<file path="src/rtl/inst_enc_if.sv">
// Instruction-encoder handshake bundle: decoded fields in, encoded word out.
// master drives the request side and out_ready; slave is the encoder.
interface inst_enc_if;
  logic        in_valid;
  logic        in_ready;
  logic [4:0]  in_op;
  logic [4:0]  in_rs;
  logic [4:0]  in_rt;
  logic [4:0]  in_rd;
  logic [4:0]  in_shamt;
  logic [15:0] in_imm;
  logic [31:0] in_target;
  logic        out_valid;
  logic        out_ready;
  logic [31:0] out_word;
  logic [31:0] out_pc;
  logic        out_err;

  modport master (
    output in_valid, in_op, in_rs, in_rt, in_rd, in_shamt, in_imm, in_target, out_ready,
    input  in_ready, out_valid, out_word, out_pc, out_err
  );

  modport slave (
    input  in_valid, in_op, in_rs, in_rt, in_rd, in_shamt, in_imm, in_target, out_ready,
    output in_ready, out_valid, out_word, out_pc, out_err
  );
endinterface

</file>
<file path="src/rtl/inst_enc.sv">
// MIPS-style instruction encoder with one output register and a running pc.
// Define INST_ENC_RANGE_CHECK_EN to flag out-of-range branch/jump targets in out_err.
module inst_enc (
  input  logic        clock,
  input  logic        reset_n,
  input  logic        pc_load,
  input  logic [31:0] pc_load_val,
  inst_enc_if.slave   bus,
  output logic [15:0] count
);

  localparam logic [4:0] OP_NOP   = 5'd0;
  localparam logic [4:0] OP_SLL   = 5'd1;
  localparam logic [4:0] OP_SRL   = 5'd2;
  localparam logic [4:0] OP_SRA   = 5'd3;
  localparam logic [4:0] OP_JR    = 5'd4;
  localparam logic [4:0] OP_ADDU  = 5'd5;
  localparam logic [4:0] OP_SUBU  = 5'd6;
  localparam logic [4:0] OP_AND   = 5'd7;
  localparam logic [4:0] OP_OR    = 5'd8;
  localparam logic [4:0] OP_SLT   = 5'd9;
  localparam logic [4:0] OP_BEQ   = 5'd10;
  localparam logic [4:0] OP_BNE   = 5'd11;
  localparam logic [4:0] OP_J     = 5'd12;
  localparam logic [4:0] OP_JAL   = 5'd13;
  localparam logic [4:0] OP_ADDIU = 5'd14;
  localparam logic [4:0] OP_ORI   = 5'd15;
  localparam logic [4:0] OP_LUI   = 5'd16;
  localparam logic [4:0] OP_LW    = 5'd17;
  localparam logic [4:0] OP_SW    = 5'd18;
  localparam logic [4:0] OP_MUL   = 5'd19;

  logic        out_valid_reg;
  logic [31:0] out_word_reg;
  logic [31:0] out_pc_reg;
  logic        out_err_reg;
  logic [15:0] count_reg;
  logic [31:0] pc_reg;

  logic        accept;
  logic        deliver;
  logic [31:0] pc_plus4;
  logic [31:0] diff;
  logic [15:0] branch_imm;
  logic [20:0] r_base;
  logic [25:0] i_base;
  logic        branch_bad;
  logic        jump_bad;
  logic        range_unused;
  logic [31:0] word_next;
  logic        err_next;

  assign bus.in_ready = !pc_load && (!out_valid_reg || bus.out_ready);
  assign accept       = bus.in_valid && bus.in_ready;
  assign deliver      = out_valid_reg && bus.out_ready;

  // Low 16 bits of (diff >>> 2) are simply diff[17:2]; no shifter needed.
  assign pc_plus4   = pc_reg + 32'd4;
  assign diff       = bus.in_target - pc_plus4;
  assign branch_imm = diff[17:2];
  assign r_base     = {6'h00, bus.in_rs, bus.in_rt, bus.in_rd};
  assign i_base     = {bus.in_rs, bus.in_rt, bus.in_imm};

`ifdef INST_ENC_RANGE_CHECK_EN
  // Offset fits in 16 signed bits only if diff[31:17] is a pure sign extension.
  assign branch_bad   = (diff[31:17] != {15{diff[31]}}) || (bus.in_target[1:0] != 2'b00);
  assign jump_bad     = (bus.in_target[1:0] != 2'b00) ||
                        (bus.in_target[31:28] != pc_plus4[31:28]);
  assign range_unused = ^diff[1:0];
`else
  assign branch_bad   = 1'b0;
  assign jump_bad     = 1'b0;
  assign range_unused = ^{diff[31:18], diff[1:0]};
`endif

  always_comb begin
    word_next = 32'h0;
    err_next  = 1'b0;
    case (bus.in_op)
      OP_NOP:   word_next = 32'h0;
      OP_SLL:   word_next = {r_base, bus.in_shamt, 6'h00};
      OP_SRL:   word_next = {r_base, bus.in_shamt, 6'h02};
      OP_SRA:   word_next = {r_base, bus.in_shamt, 6'h03};
      OP_JR:    word_next = {6'h00, bus.in_rs, 15'h0, 6'h08};
      OP_ADDU:  word_next = {r_base, 5'h0, 6'h21};
      OP_SUBU:  word_next = {r_base, 5'h0, 6'h23};
      OP_AND:   word_next = {r_base, 5'h0, 6'h24};
      OP_OR:    word_next = {r_base, 5'h0, 6'h25};
      OP_SLT:   word_next = {r_base, 5'h0, 6'h2a};
      OP_BEQ: begin
        word_next = {6'h04, bus.in_rs, bus.in_rt, branch_imm};
        err_next  = branch_bad;
      end
      OP_BNE: begin
        word_next = {6'h05, bus.in_rs, bus.in_rt, branch_imm};
        err_next  = branch_bad;
      end
      OP_J: begin
        word_next = {6'h02, bus.in_target[27:2]};
        err_next  = jump_bad;
      end
      OP_JAL: begin
        word_next = {6'h03, bus.in_target[27:2]};
        err_next  = jump_bad;
      end
      OP_ADDIU: word_next = {6'h09, i_base};
      OP_ORI:   word_next = {6'h0d, i_base};
      OP_LUI:   word_next = {6'h0f, 5'h0, bus.in_rt, bus.in_imm};
      OP_LW:    word_next = {6'h23, i_base};
      OP_SW:    word_next = {6'h2b, i_base};
      OP_MUL:   word_next = {6'h1c, bus.in_rs, bus.in_rt, bus.in_rd, 5'h0, 6'h02};
      default: begin
        word_next = 32'h0;
        err_next  = 1'b1;
      end
    endcase
  end

  always_ff @(posedge clock or negedge reset_n) begin
    if (!reset_n) begin
      out_valid_reg <= 1'b0;
      out_word_reg  <= 32'h0;
      out_pc_reg    <= 32'h0;
      out_err_reg   <= 1'b0;
      count_reg     <= 16'h0;
      pc_reg        <= 32'h0;
    end else begin
      if (pc_load) begin
        pc_reg <= pc_load_val;
      end else if (accept) begin
        pc_reg <= pc_plus4;
      end
      // Accept wins over deliver so a simultaneous hand-off reloads with no bubble.
      if (accept) begin
        out_valid_reg <= 1'b1;
        out_word_reg  <= word_next;
        out_pc_reg    <= pc_reg;
        out_err_reg   <= err_next;
      end else if (deliver) begin
        out_valid_reg <= 1'b0;
      end
      if (deliver) begin
        count_reg <= count_reg + 16'd1;
      end
    end
  end

  assign bus.out_valid = out_valid_reg;
  assign bus.out_word  = out_word_reg;
  assign bus.out_pc    = out_pc_reg;
  assign bus.out_err   = out_err_reg;
  assign count         = count_reg;

endmodule

</file>
<file path="src/flat_wrapper.sv">
// flat-port wrapper written by rule: the top's interface ports become plain ports
module inst_enc_flat 
  (clock, reset_n, pc_load, pc_load_val, count, bus_in_valid, bus_in_op, bus_in_rs, bus_in_rt, bus_in_rd, bus_in_shamt, bus_in_imm, bus_in_target, bus_out_ready, bus_in_ready, bus_out_valid, bus_out_word, bus_out_pc, bus_out_err);
  inst_enc_if bus_i ();
  input  logic clock;
  input  logic reset_n;
  input  logic pc_load;
  input  logic [31:0] pc_load_val;
  output logic [15:0] count;
  input wire logic [$bits(bus_i.in_valid)-1:0] bus_in_valid;
  input wire logic [$bits(bus_i.in_op)-1:0] bus_in_op;
  input wire logic [$bits(bus_i.in_rs)-1:0] bus_in_rs;
  input wire logic [$bits(bus_i.in_rt)-1:0] bus_in_rt;
  input wire logic [$bits(bus_i.in_rd)-1:0] bus_in_rd;
  input wire logic [$bits(bus_i.in_shamt)-1:0] bus_in_shamt;
  input wire logic [$bits(bus_i.in_imm)-1:0] bus_in_imm;
  input wire logic [$bits(bus_i.in_target)-1:0] bus_in_target;
  input wire logic [$bits(bus_i.out_ready)-1:0] bus_out_ready;
  output wire logic [$bits(bus_i.in_ready)-1:0] bus_in_ready;
  output wire logic [$bits(bus_i.out_valid)-1:0] bus_out_valid;
  output wire logic [$bits(bus_i.out_word)-1:0] bus_out_word;
  output wire logic [$bits(bus_i.out_pc)-1:0] bus_out_pc;
  output wire logic [$bits(bus_i.out_err)-1:0] bus_out_err;
  assign bus_i.in_valid = bus_in_valid;
  assign bus_i.in_op = bus_in_op;
  assign bus_i.in_rs = bus_in_rs;
  assign bus_i.in_rt = bus_in_rt;
  assign bus_i.in_rd = bus_in_rd;
  assign bus_i.in_shamt = bus_in_shamt;
  assign bus_i.in_imm = bus_in_imm;
  assign bus_i.in_target = bus_in_target;
  assign bus_i.out_ready = bus_out_ready;
  assign bus_in_ready = bus_i.in_ready;
  assign bus_out_valid = bus_i.out_valid;
  assign bus_out_word = bus_i.out_word;
  assign bus_out_pc = bus_i.out_pc;
  assign bus_out_err = bus_i.out_err;
  inst_enc u_core (.clock(clock), .reset_n(reset_n), .pc_load(pc_load), .pc_load_val(pc_load_val), .bus(bus_i), .count(count));
endmodule
</file>
<file path="config.mk">
export PLATFORM = ihp-sg13g2
export DESIGN_NAME = inst_enc_flat
export DESIGN_NICKNAME = d
export VERILOG_FILES = /design/src/rtl/inst_enc_if.sv /design/src/rtl/inst_enc.sv /design/src/flat_wrapper.sv
export SDC_FILE = /design/constraint.sdc
export NUM_CORES = 1
export LEC_CHECK = 0
export BUFFER_PORTS_ARGS = -buffer_cell sg13g2_buf_4
export CAP_MARGIN = 20
export CORE_ASPECT_RATIO = 1.1
export CORE_MARGIN = 22
export CORE_UTILIZATION = 60
export DETAILED_ROUTE_END_ITERATION = 7
export PLACE_DENSITY = 0.9
export REMOVE_ABC_BUFFERS = 1
export SYNTH_ARGS = -nofsm -noshare
export SYNTH_HDL_FRONTEND = slang
export SYNTH_SLANG_ARGS = --single-unit
export TNS_END_PERCENT = 50
</file>
<file path="constraint.sdc">
create_clock -name clock -period 4.2 [get_ports clock]
set_clock_uncertainty 0.15 [all_clocks]
set_input_delay 0.21 -clock clock [delete_from_list [all_inputs] [get_ports clock]]
set_output_delay 0.21 -clock clock [all_outputs]
set_load 0.02 [all_outputs]
</file>
Word-level counts from Yosys, hierarchy flattened
Index checks and enable logic that the tools add are counted.
Widths: inputs -> output; s select.
{"block": "classes", "n_mux": 6, "add_sub_neg": 3, "eq_ne": 19, "reduce_logical": 10}
{"operator": "$pmux 32 s19", "count": 1}
{"operator": "$mux 32", "count": 2}
{"operator": "$eq 5x4->1 const B", "count": 8}
{"operator": "$add 32x3->32 const B", "count": 1}
{"operator": "$eq 5x3->1 const B", "count": 4}
{"operator": "$eq 5x5->1 const B", "count": 4}
{"operator": "$reduce_or 20->1", "count": 1}
{"operator": "$sub 18x18->18", "count": 1}
{"operator": "$add 16x1->16 const B", "count": 1}
{"operator": "$eq 5x2->1 const B", "count": 2}
{"operator": "$eq 5x1->1 const B", "count": 1}
{"operator": "$logic_not 5->1", "count": 1}
{"operator": "$reduce_bool 2->1", "count": 2}
{"operator": "$logic_and 1x1->1", "count": 3}
{"operator": "$mux 1", "count": 3}
{"operator": "$logic_not 1->1", "count": 2}
{"operator": "$logic_or 1x1->1", "count": 1}
{"block": "word_totals", "input_bits": 110, "word_cells": 44, "output_inout_bits": 83, "ff_bits": 114}

Depth between registers and ports, before layout
Gate-level depths: netlist of the first run.
{"block": "logic_depth", "depth_word": 6, "mapped_depth": 21, "ltp_nobuf": 14}

Least setup slack after synthesis of the first run
Ideal clock, no wire load.
{"block": "synth_timing", "path_kind": "reg2reg", "from": "register u_core.pc_reg[5]", "to": "register u_core.out_word_reg[15] (netlist: u_core.bus.out_word[15])", "required_time_ps": 3924, "path_slack_ps": 1540, "path_buffers": 4, "synth_period_minus_slack_ps": 2660, "setup_ps": 126, "path_stages_with_launch": 19, "arrival_ps": 2383, "cell_sequence": "dfrbpq_1 -> buf_16 -> and4_1 -> buf_8 -> and2_2 -> buf_8 -> a221oi_1 -> a221oi_1 -> nor3_2 -> a221oi_1 -> a21oi_1 -> a221oi_1 -> buf_4 -> o21ai_1 -> a221oi_1 -> a22oi_1 -> nor4_2 -> a21oi_1 -> nand3b_1"}
{"block": "synth_between", "elab_chain_cells": 3}
{"item": "from (decl)", "line_no": "inst_enc.sv:38", "text": "logic [31:0] pc_reg;"}
{"item": "from (signal assigned)", "line_no": "inst_enc.sv:129", "text": "pc_reg <= pc_load_val;"}
{"item": "from (signal assigned)", "line_no": "inst_enc.sv:131", "text": "pc_reg <= pc_plus4;"}
{"item": "$add 32x3->32", "line_no": "inst_enc.sv:58", "text": "assign pc_plus4 = pc_reg + 32'd4;"}
{"item": "$sub 18x18->18", "line_no": "inst_enc.sv:59", "text": "assign diff = bus.in_target - pc_plus4;"}
{"item": "$pmux 32 s19", "line_no": "inst_enc.sv:79", "text": "case (bus.in_op)"}
{"item": "to (signal assigned)", "line_no": "inst_enc.sv:136", "text": "out_word_reg <= word_next;"}
{"item": "to (decl)", "line_no": "inst_enc.sv:34", "text": "logic [31:0] out_word_reg;"}
No other way between the ends.
A chain may end at the register's enable or synchronous reset.

Final worst setup path of the first run
{"block": "layout_timing", "from": "register u_core.pc_reg[2]", "to": "register u_core.out_word_reg[13] (netlist: u_core.bus.out_word[13])"}
The elaborated chain is that of the path after synthesis.

==> results of run 1 <==
==> through the flow <==
| step | setup WS (ns) | power [uW] | instance area (um2) |
|---|---|---|---|
| detailed placement | 0.9778 | 2497 | 15660 |
| finish | 0.4721 | 4174 | 18550 |
| global route | 0.2574 | 4308 | 18550 |
| CTS | 0.6640 | 4138 | 18550 |
| global placement | 1.120 | 2472 | 15660 |
| floorplan | 0.3043 | 2136 | 12290 |
==> cells by family after synthesis <==
family	synth area share
DFF	0.4248
xor gates and xnor gates	0.06514
muxes	0.03450
and+or+nand+nor	0.1760
AOI/OAI and AO/OA	0.2054
buffers and inverters	0.09425
==> synth_stat cells, drive strengths merged <==
cell	count
o21ai	100
dfrbpq	114
nor2b	12
a22oi	33
xor2	11
nand2	87
nor3	23
a21o	13
nand3	15
mux2	25
a21oi	60
and2	21
xnor2	48
or2	9
nand3b	4
or3	1
inv	69
and4	5
buf	88
a221oi	50
nand4	10
nor4	4
and3	8
nor2	55
nand2b	13
==> worst max-delay path by stage <==
stage | endpoint | cells after the start
floorplan | u_core.pc_reg[17] | 6
detailed placement | u_core.bus.out_word[15] | 15
CTS | u_core.bus.out_word[13] | 16
global placement | u_core.bus.out_word[15] | 15
finish | u_core.bus.out_word[13] | 16
global route | u_core.bus.out_word[13] | 16
==> cells in the final DEF, fill, tap and decap left out, types with 48 or more instances in the layout <==
| cell | n |
|---|---|
| buf_4 | 188 |
| dfrbpq_1 | 114 |
| o21ai_1 | 100 |
| buf_1 | 89 |
| nand2_1 | 85 |
| inv_1 | 81 |
| dlygate4sd3_1 | 80 |
| a21oi_1 | 60 |
| nor2_1 | 54 |
| a221oi_1 | 50 |
| xnor2_1 | 48 |
==> layout make-up <==
cell class,count,area (um2),share of cell area
Clock buffer,49,1504,0.08108
Multi-Input combinational cell,607,6325,0.3410
Clock inverter,14,76.20,0.004108
Sequential cell,114,5585,0.3011
Timing Repair Buffer,357,4681,0.2523
Inverter,69,379.2,0.02044
==> routing by layer <==
layer,GRT usage,part of all wire,wire length (um),vias to the layer above
Metal4,0.01424,0.094,3531,2
Metal5,0,0.00091,34,-
Metal3,0.1807,0.39,14420,484
Metal1,-,-,-,3786
Metal2,0.3696,0.52,19400,3716
==> critical path: stages (launching register included) <==
cell           delay, ns
dfrbpq_1            0.23
buf_1               0.16
and4_1              0.26
and2_2              0.20
a221oi_1            0.09
a221oi_1            0.17
nor3_2              0.09
a221oi_1            0.35
a21oi_1             0.14
a221oi_1            0.42
o21ai_1             0.14
a221oi_1            0.28
nand2_1             0.16
xnor2_1             0.14
a221oi_1            0.15
dlygate4sd3_1       0.42
a21oi_1             0.04
==> report_power, final <==
part	internal, uW	switching, uW
sequential	1690	95.0
clock	1140	466
combinational	389	401
==> run summary, run 1 <==
========================================================================================
Total Routed Length .......................................................     37390 um
Critical Path Start ....................................................... u_core.pc_reg[2]
Post-synth top area share .................................................       0.4248
Cell count after placement ................................................         1067
Syn. warnings .............................................................            1
Failing checks ............................................................ fanout limit
Finish-stage setup viols ..................................................            0
Required time at the endpoint of the critical path ........................      4.29 ns
Core region area ..........................................................    21260 um2
Number of antenna violations at the first check in global routing .........            0
Startpoint class of the critical path .....................................     register
Clock-pin slew on the worst setup and hold paths ..........................      0.02 ns
Worst endpoint data arrival time ..........................................      3.81 ns
Via count of the first global-routing pass ................................         7750
Power per cell area ....................................................... 225.0 nW/um2
Post-layout util ..........................................................       0.8724
Sink count of the clock tree ..............................................          114
Share of cells above drive strength 1 .....................................       0.2074
Post-route fraction of the period consumed by the critical path ...........       0.8876
Number of post-CTS setup repair buffers ...................................            0
Max Buffers Root-to-Sink ..................................................            3
Cell Rows .................................................................           40
Max-fanout violation count ................................................            1
PortBufs ..................................................................          188
Crit-path max FO ..........................................................            8
Final global-route overflow total .........................................            0
Die boundary height .......................................................     199.3 um
Total die area ............................................................    36890 um2
Worst skew pair latency ...................................................      0.37 ns
Time the final worst path needs with I/O delays and setup .................     3.728 ns
Vias ......................................................................         7988
Die X .....................................................................     185.1 um
DRC violations left .......................................................            0
Startpoint of the worst register-to-register path ......................... u_core.pc_reg[2]
Mean number of vias per cell ..............................................        6.602
Final non-filler cell total ...............................................         1210
Final hold vios ...........................................................            0
Maximum clock frequency ...................................................    268.2 MHz
Root Buffer Master ........................................................        buf_8
Overall global routing resource usage .....................................       0.1351
Number of levels in the clock H-tree ......................................            5
Quantity of hold-fixing buffers added after cts ...........................           80
Critical Path End Type ....................................................     register
Number of cells on the worst reg-to-reg path ..............................           16
Worst slew margin relative to its limit ...................................       0.8122
Average routed wire per standard cell .....................................     30.90 um
Fin Hold WS ...............................................................   0.04064 ns
FF-to-FF setup slack ......................................................      0.47 ns
Post-synthesis instance area ..............................................    13150 um2
Max-cap viol count ........................................................            0
Crit path kind ............................................................   reg -> reg
Startpoint of the tightest hold check path ................................ bus_in_target[3]
Yosys cell types ..........................................................           37
# fillers .................................................................          660
Transition time of the tightest slew-check pin ............................    0.4710 ns
Total half-perimeter wirelength after legalization and detailed placement .     25280 um
Capture endpoint of the worst hold path ................................... u_core.bus.out_word[1]
Sequential cell area fraction in the yosys report .........................       0.4248
Number of nets with antenna violations after detailed routing .............            0
Ports .....................................................................          193
Class of the worst hold path ..............................................    in -> reg
Number of synthesized register bits .......................................          114
Top cells by area, synth .................................................. dfrbpq_1 (42%), o21ai_1 (6.9%), a221oi_1 (5.5%)
Peak VDD IR ...............................................................     14.09 mV
Pin count of the biggest net entering global routing ......................           17
Clock tree from TritonCTS .................................................         done
Number of cells on the worst hold path ....................................            5
Net count, final ..........................................................         1308
Number of instances in the synthesized netlist ............................          878
N_taps ....................................................................            0
CTS Buf Count .............................................................           49
Capture instance of the worst register-to-register path ................... u_core.bus.out_word[13]
Cell taking the most area after synthesis .................................     dfrbpq_1
RSZ-0062 raised after global routing ......................................        false
Run status ................................................................ complete, but fails checks
Final count of pins violating max slew ....................................            0
LEAKAGE ...................................................................    0.3734 uW
Starting utilization of the core area .....................................       0.6183
Area growth from synthesis to layout ......................................       41.08%
DR iter-0 viols ...........................................................          773
Setup total negative slack ................................................         0 ns
Placer's final routability congestion estimate ............................       0.5438
Average size of a mapped cell .............................................    14.98 um2
Global-route wire length before repair ....................................     56280 um
Antenna cells .............................................................            0
CTS resizes ...............................................................            0
Number of detailed-route iterations in the first pass .....................            4
========================================================================================
(Power assumes the default switching activity.)
==> run 2: changes to the inputs <==
- CORE_MARGIN: 22 -> unset
- CORE_UTILIZATION: 60 -> 55
- PLACE_DENSITY: 0.9 -> 0.83
- SKIP_LAST_GASP: unset -> 1
- clock period: 4.2 -> 3.5 ns (I/O delays scaled with it)
==> run 2 against run 1 <==
  * The run still ends with fanout limit unresolved
  * Cell count is 0.91% higher
  * First-iteration DRC count decreased by 10%
  * Register-to-register slack worse by 0.28 ns
  * Global-route usage shrank 0.57 points
  * Power increased by 20%
  * Critical path depth did not move
  * Sequential share of layout area is 0.20 points lower
  * Largest cell class unchanged
  * Highest routed layer unchanged
==> run summary, run 2 (synthesized netlist as in run 1, its figures left out) <==
========================================================================================
Root Buffer Master ........................................................        buf_8
Worst endpoint data arrival time ..........................................      3.39 ns
Commonest non-fill, non-tap cells in the layout ........................... buf_4 (188), dfrbpq_1 (114), o21ai_1 (100)
Global-route wire length before repair ....................................     53620 um
Cell Rows .................................................................           42
Internal portion of total power ...........................................      3860 uW
Worst slew margin relative to its limit ...................................       0.8217
Overall global routing resource usage .....................................       0.1294
Antenna cells .............................................................            0
Final hold vios ...........................................................            0
Crit-path max FO ..........................................................            8
Power per cell area ....................................................... 267.2 nW/um2
Total Routed Length .......................................................     35090 um
Sink count of the clock tree ..............................................          114
Mean number of vias per cell ..............................................        6.381
Cell area after placement .................................................    15670 um2
Die X .....................................................................     182.4 um
DRC violations left .......................................................            0
PortBufs ..................................................................          188
Worst skew pair latency ...................................................      0.36 ns
Critical Path End Type ....................................................     register
Total die area ............................................................    35970 um2
Fin Hold WS ...............................................................   0.02583 ns
Relative contribution of the clock network to total power .................        0.384
Max-cap viol count ........................................................            0
Required time at the endpoint of the critical path ........................      3.58 ns
Pin count of the biggest net entering global routing ......................           17
Switching pwr .............................................................      1130 uW
CTS Buf Count .............................................................           49
Failing checks ............................................................ fanout limit
Post-route fraction of the period consumed by the critical path ...........       0.9452
Die boundary height .......................................................     197.2 um
Peak VDD IR ...............................................................     7.424 mV
Ports .....................................................................          193
DR iter-0 viols ...........................................................          693
Placer's final routability congestion estimate ............................       0.5015
Vias ......................................................................         7791
Total half-perimeter wirelength after legalization and detailed placement .     24340 um
Time the final worst path needs with I/O delays and setup .................     3.308 ns
Clock tree from TritonCTS .................................................         done
Number of levels in the clock H-tree ......................................            5
Share of cells above drive strength 1 .....................................       0.2064
Number of antenna violations at the first check in global routing .........            0
Leading cell type in the layout, fill and taps excluded ...................        buf_4
Final global-route overflow total .........................................            0
Number of detailed-route iterations in the first pass .....................            5
Via count of the first global-routing pass ................................         7610
Number of nets with antenna violations after detailed routing .............            0
Finish-stage setup viols ..................................................            0
Clock-pin slew on the worst setup and hold paths ..........................      0.02 ns
Area growth from synthesis to layout ......................................       42.04%
Crit path kind ............................................................   reg -> reg
Class of the worst hold path ..............................................    in -> reg
Average routed wire per standard cell .....................................     28.74 um
Setup total negative slack ................................................         0 ns
Summed area of non-filler cells in the final layout .......................    18680 um2
Maximum clock frequency ...................................................    302.3 MHz
Switching fraction of total power .........................................       0.2264
CTS resizes ...............................................................            0
Core region area ..........................................................    23320 um2
Net count, final ..........................................................         1319
Max-fanout violation count ................................................            1
Starting utilization of the core area .....................................       0.5639
Run status ................................................................ complete, but fails checks
Startpoint class of the critical path .....................................     register
Final count of pins violating max slew ....................................            0
Max Buffers Root-to-Sink ..................................................            3
LEAKAGE ...................................................................    0.4766 uW
Combinational share of power ..............................................        0.188
Transition time of the tightest slew-check pin ............................    0.4471 ns
N_taps ....................................................................            0
Sequential group share of total power .....................................        0.428
========================================================================================
## run 2: cell count changes in the layout (fill, tap and decap cells not counted), sizes merged
cell | previous run | this run
dlygate4sd3 | 80 | 85
buf | 326 | 332
## run 2: path summary, 6_finish.rpt
check                            startpoint                 endpoint  slack (ns)  cells after the start
setup / recovery           u_core.pc_reg[5]  u_core.bus.out_word[13]        0.19                     16
max in group asynchronous           reset_n   u_core.bus.out_word[1]        1.93                      6
min in group asynchronous           reset_n        u_core.pc_reg[21]        0.24                      2
hold / removal                 bus_in_op[3]  u_core.bus.out_word[31]        0.03                      5
hold reg to reg            u_core.count[15]         u_core.count[15]        0.13                      1
setup reg to reg           u_core.pc_reg[5]  u_core.bus.out_word[13]        0.19                     16
## run 2: power groups by stage
stage,sequential [uW],combinational [uW],clock (uW)
2_1_floorplan,2220,345,0
3_3_place_gp,2130,837,0
3_5_place_dp,2140,851,0
4_1_cts,2130,921,1920
5_1_grt,2150,1010,2000
6_report,2130,941,1920
## run 2: stage by stage
stage	util	instances	worst slack, ns	total power [uW]
5_1_grt	0.8010	1221	-0.03134	5162
4_1_cts	0.7993	1216	0.05326	4967
3_3_place_gp	0.6720	1068	0.5077	2969
2_1_floorplan	-	790	-0.3957	2564
3_5_place_dp	0.6720	1068	0.3985	2989
6_report	0.8010	1221	0.1916	4990
## run 2: worst max-delay path: stages, from the launching register on
cell           delay [ns]
dfrbpq_1             0.23
and4_1               0.28
and2_2               0.21
a221oi_1             0.09
a221oi_1             0.19
nor3_2               0.10
a221oi_1             0.30
o21ai_1              0.14
a221oi_1             0.16
buf_2                0.15
o21ai_1              0.07
a221oi_1             0.25
nand2_1              0.15
xnor2_1              0.12
a221oi_1             0.14
dlygate4sd3_1        0.41
a21oi_1              0.04
## run 2: cell type report
class                           count  area, um2
Clock inverter                     14      76.20
Fill cell                         895       4641
Clock buffer                       49       1504
Sequential cell                   114       5585
Inverter                           69      379.2
Timing Repair Buffer              368       4808
Multi-Input combinational cell    607       6325
## run 2: per-layer routing
layer	track usage	vias up	routed length (um)
Metal1	-	3802	-
Metal2	0.3512	3567	18370
Metal3	0.1778	420	13860
Metal4	0.01000	2	2859
Metal5	0	-	1
## run 2: what timing repair did
item,4_1_cts,5_1_grt
setup buffers,0,5
hold buffers,85,0
endpoints found under the setup margin,0,3
endpoints found under the hold margin,71,0
==> run 3: changes to the inputs <==
- RECOVER_POWER: unset -> 100
==> run 3 against run 2 <==
  * First-iteration DRC count decreased by 4.8%
  * Global-route usage unchanged
  * Worst setup slack got worse by 0.018 ns
  * Routed wire length decreased by 0.17%
  * Highest routed layer unchanged
  * The run still ends with fanout limit unresolved
  * Sequential share of layout area increased by 1.1 points
  * Critical path type unchanged
  * Critical path depth unchanged
==> run summary, run 3 (synthesized netlist as in run 1, its figures left out) <==
========================================================================================
Final global-route overflow total .........................................            0
Max-cap viol count ........................................................            0
Root Buffer Master ........................................................        buf_8
Metal2 demand-to-capacity share in global routing .........................       0.3512
Internal portion of total power ...........................................      3755 uW
Area growth from synthesis to layout ......................................       37.05%
Capture endpoint of the worst hold path ................................... u_core.bus.out_word[0]
# fillers .................................................................          953
Share of cells above drive strength 1 .....................................       0.1319
DR iter-0 viols ...........................................................          660
Net count, final ..........................................................         1319
Critical Path End Type ....................................................     register
Capture instance of the worst register-to-register path ................... u_core.bus.out_word[13]
Worst skew pair latency ...................................................      0.36 ns
Starting utilization of the core area .....................................       0.5639
Pin count of the biggest net entering global routing ......................           17
Time the final worst path needs with I/O delays and setup .................     3.326 ns
Total die area ............................................................    35970 um2
Routed wire length on Metal4 ..............................................      2830 um
PortBufs ..................................................................          188
Vias ......................................................................         7838
Peak VDD IR ...............................................................     5.780 mV
Worst slew margin relative to its limit ...................................       0.8173
Class of the worst hold path ..............................................    in -> reg
LEAKAGE ...................................................................    0.4964 uW
CTS resizes ...............................................................            0
Clock tree from TritonCTS .................................................         done
Sequential group share of total power .....................................        0.436
Antenna cells .............................................................            0
Clock-pin slew on the worst setup and hold paths ..........................      0.02 ns
Final hold vios ...........................................................            0
Max-fanout violation count ................................................            1
Finish-stage setup viols ..................................................            0
Overall global routing resource usage .....................................       0.1294
Metal3 demand-to-capacity share in global routing .........................       0.1778
Number of antenna violations at the first check in global routing .........            0
Mean number of vias per cell ..............................................        6.419
CTS Buf Count .............................................................           49
Combinational share of power ..............................................        0.171
Average routed wire per standard cell .....................................     28.69 um
Cell Rows .................................................................           42
Leading cell type in the layout, fill and taps excluded ...................        buf_1
Startpoint of the worst register-to-register path ......................... u_core.pc_reg[5]
Worst endpoint data arrival time ..........................................      3.41 ns
Startpoint class of the critical path .....................................     register
Relative contribution of the clock network to total power .................        0.393
Wire length on Metal2 .....................................................     18370 um
Sink count of the clock tree ..............................................          114
Placer's final routability congestion estimate ............................       0.5015
Crit-path max FO ..........................................................            8
Crit path kind ............................................................   reg -> reg
Required time at the endpoint of the critical path ........................      3.58 ns
Switching fraction of total power .........................................       0.2299
Via count of the first global-routing pass ................................         7610
Post-layout util ..........................................................       0.7728
Run status ................................................................ complete, but fails checks
Core region area ..........................................................    23320 um2
Power per cell area ....................................................... 270.6 nW/um2
Maximum clock frequency ...................................................    300.6 MHz
Die X .....................................................................     182.4 um
FF-to-FF setup slack ......................................................      0.17 ns
Switching pwr .............................................................      1121 uW
Total half-perimeter wirelength after legalization and detailed placement .     24340 um
Number of nets with antenna violations after detailed routing .............            0
Number of levels in the clock H-tree ......................................            5
Die boundary height .......................................................     197.2 um
Total Routed Length .......................................................     35030 um
Ports .....................................................................          193
Number of detailed-route iterations in the first pass .....................            5
Final count of pins violating max slew ....................................            0
DRC violations left .......................................................            0
N_taps ....................................................................            0
Number of cells on the worst reg-to-reg path ..............................           16
Metal4 GRT Util ...........................................................      0.01000
Startpoint of the tightest hold check path ................................ bus_in_target[2]
Failing checks ............................................................ fanout limit
Transition time of the tightest slew-check pin ............................    0.4580 ns
Commonest non-fill, non-tap cells in the layout ........................... buf_1 (181), dfrbpq_1 (114), buf_4 (101)
Max Buffers Root-to-Sink ..................................................            3
Global-route wire length before repair ....................................     53620 um
Fin Hold WS ...............................................................   0.02556 ns
Wire length on Metal3 .....................................................     13820 um
Most Crowded Layer GR .....................................................       Metal2
Post-route fraction of the period consumed by the critical path ...........       0.9504
Number of cells on the worst hold path ....................................            5
========================================================================================
-- run 3: final cells by class --
type                    instances  area [um2]  share of cell area
multi-input cells             607        6300              0.3496
inverters                      69       379.2             0.02104
flip-flops and latches        114        5585              0.3099
repair buffers                368        4177              0.2318
clock inverters                14       76.20            0.004229
clock buffers                  49        1504             0.08347
-- run 3: how the worst max path moves through the flow --
stage / from / to / depth (start not counted)
4_1_cts: u_core.pc_reg[5] / u_core.bus.out_word[13] / 15
2_1_floorplan: u_core.bus.out_valid / u_core.pc_reg[17] / 6
3_3_place_gp: u_core.pc_reg[5] / u_core.bus.out_word[15] / 14
6_report: u_core.pc_reg[5] / u_core.bus.out_word[13] / 16
5_1_grt: u_core.pc_reg[5] / u_core.bus.out_word[13] / 16
3_5_place_dp: u_core.pc_reg[5] / u_core.bus.out_word[15] / 14
-- run 3: power by group through the flow --
stage               Clock [uW]  Sequential, uW  Combinational (uW)
finish                    1920            2120                 835
detailed placement           0            2140                 851
global route              2000            2140                 907
floorplan                    0            2220                 345
CTS                       1920            2130                 921
global placement             0            2130                 837
-- run 3: critical path, cell delays in order (launching register included) --
cell and delay, ns:
dfrbpq_1 0.23, and4_1 0.28, and2_2 0.21, a221oi_1 0.09
a221oi_1 0.16, nor3_1 0.11, a221oi_1 0.31, o21ai_1 0.14
a221oi_1 0.16, buf_2 0.16, o21ai_1 0.07, a221oi_1 0.26
nand2_1 0.15, xnor2_1 0.12, a221oi_1 0.14, dlygate4sd3_1 0.41
a21oi_1 0.04
-- run 3: layer usage --
layer	vias up	share of wire
Metal5	-	0.00040
Metal4	2	0.081
Metal3	406	0.39
Metal2	3628	0.52
Metal1	3802	-
-- run 3: repair_timing --
| action | CTS | global route |
|---|---|---|
| endpoints found under the setup margin | 0 | 3 |
| hold endpoints to repair | 71 | 0 |
| setup buffers | 0 | 5 |
| hold buffers | 85 | 0 |
-- run 3: through the flow --
stage | cell area [um2] | power, uW | setup TNS [ns] | cells | setup slack [ns]
after floorplan | 12290 | 2564 | -5.980 | 790 | -0.3957
after global placement | 15670 | 2969 | 0 | 1068 | 0.5077
after detailed placement | 15670 | 2989 | 0 | 1068 | 0.3985
after CTS | 18640 | 4967 | 0 | 1216 | 0.05326
after global routing | 18020 | 5045 | -0.02728 | 1221 | -0.02728
final | 18020 | 4877 | 0 | 1221 | 0.1737
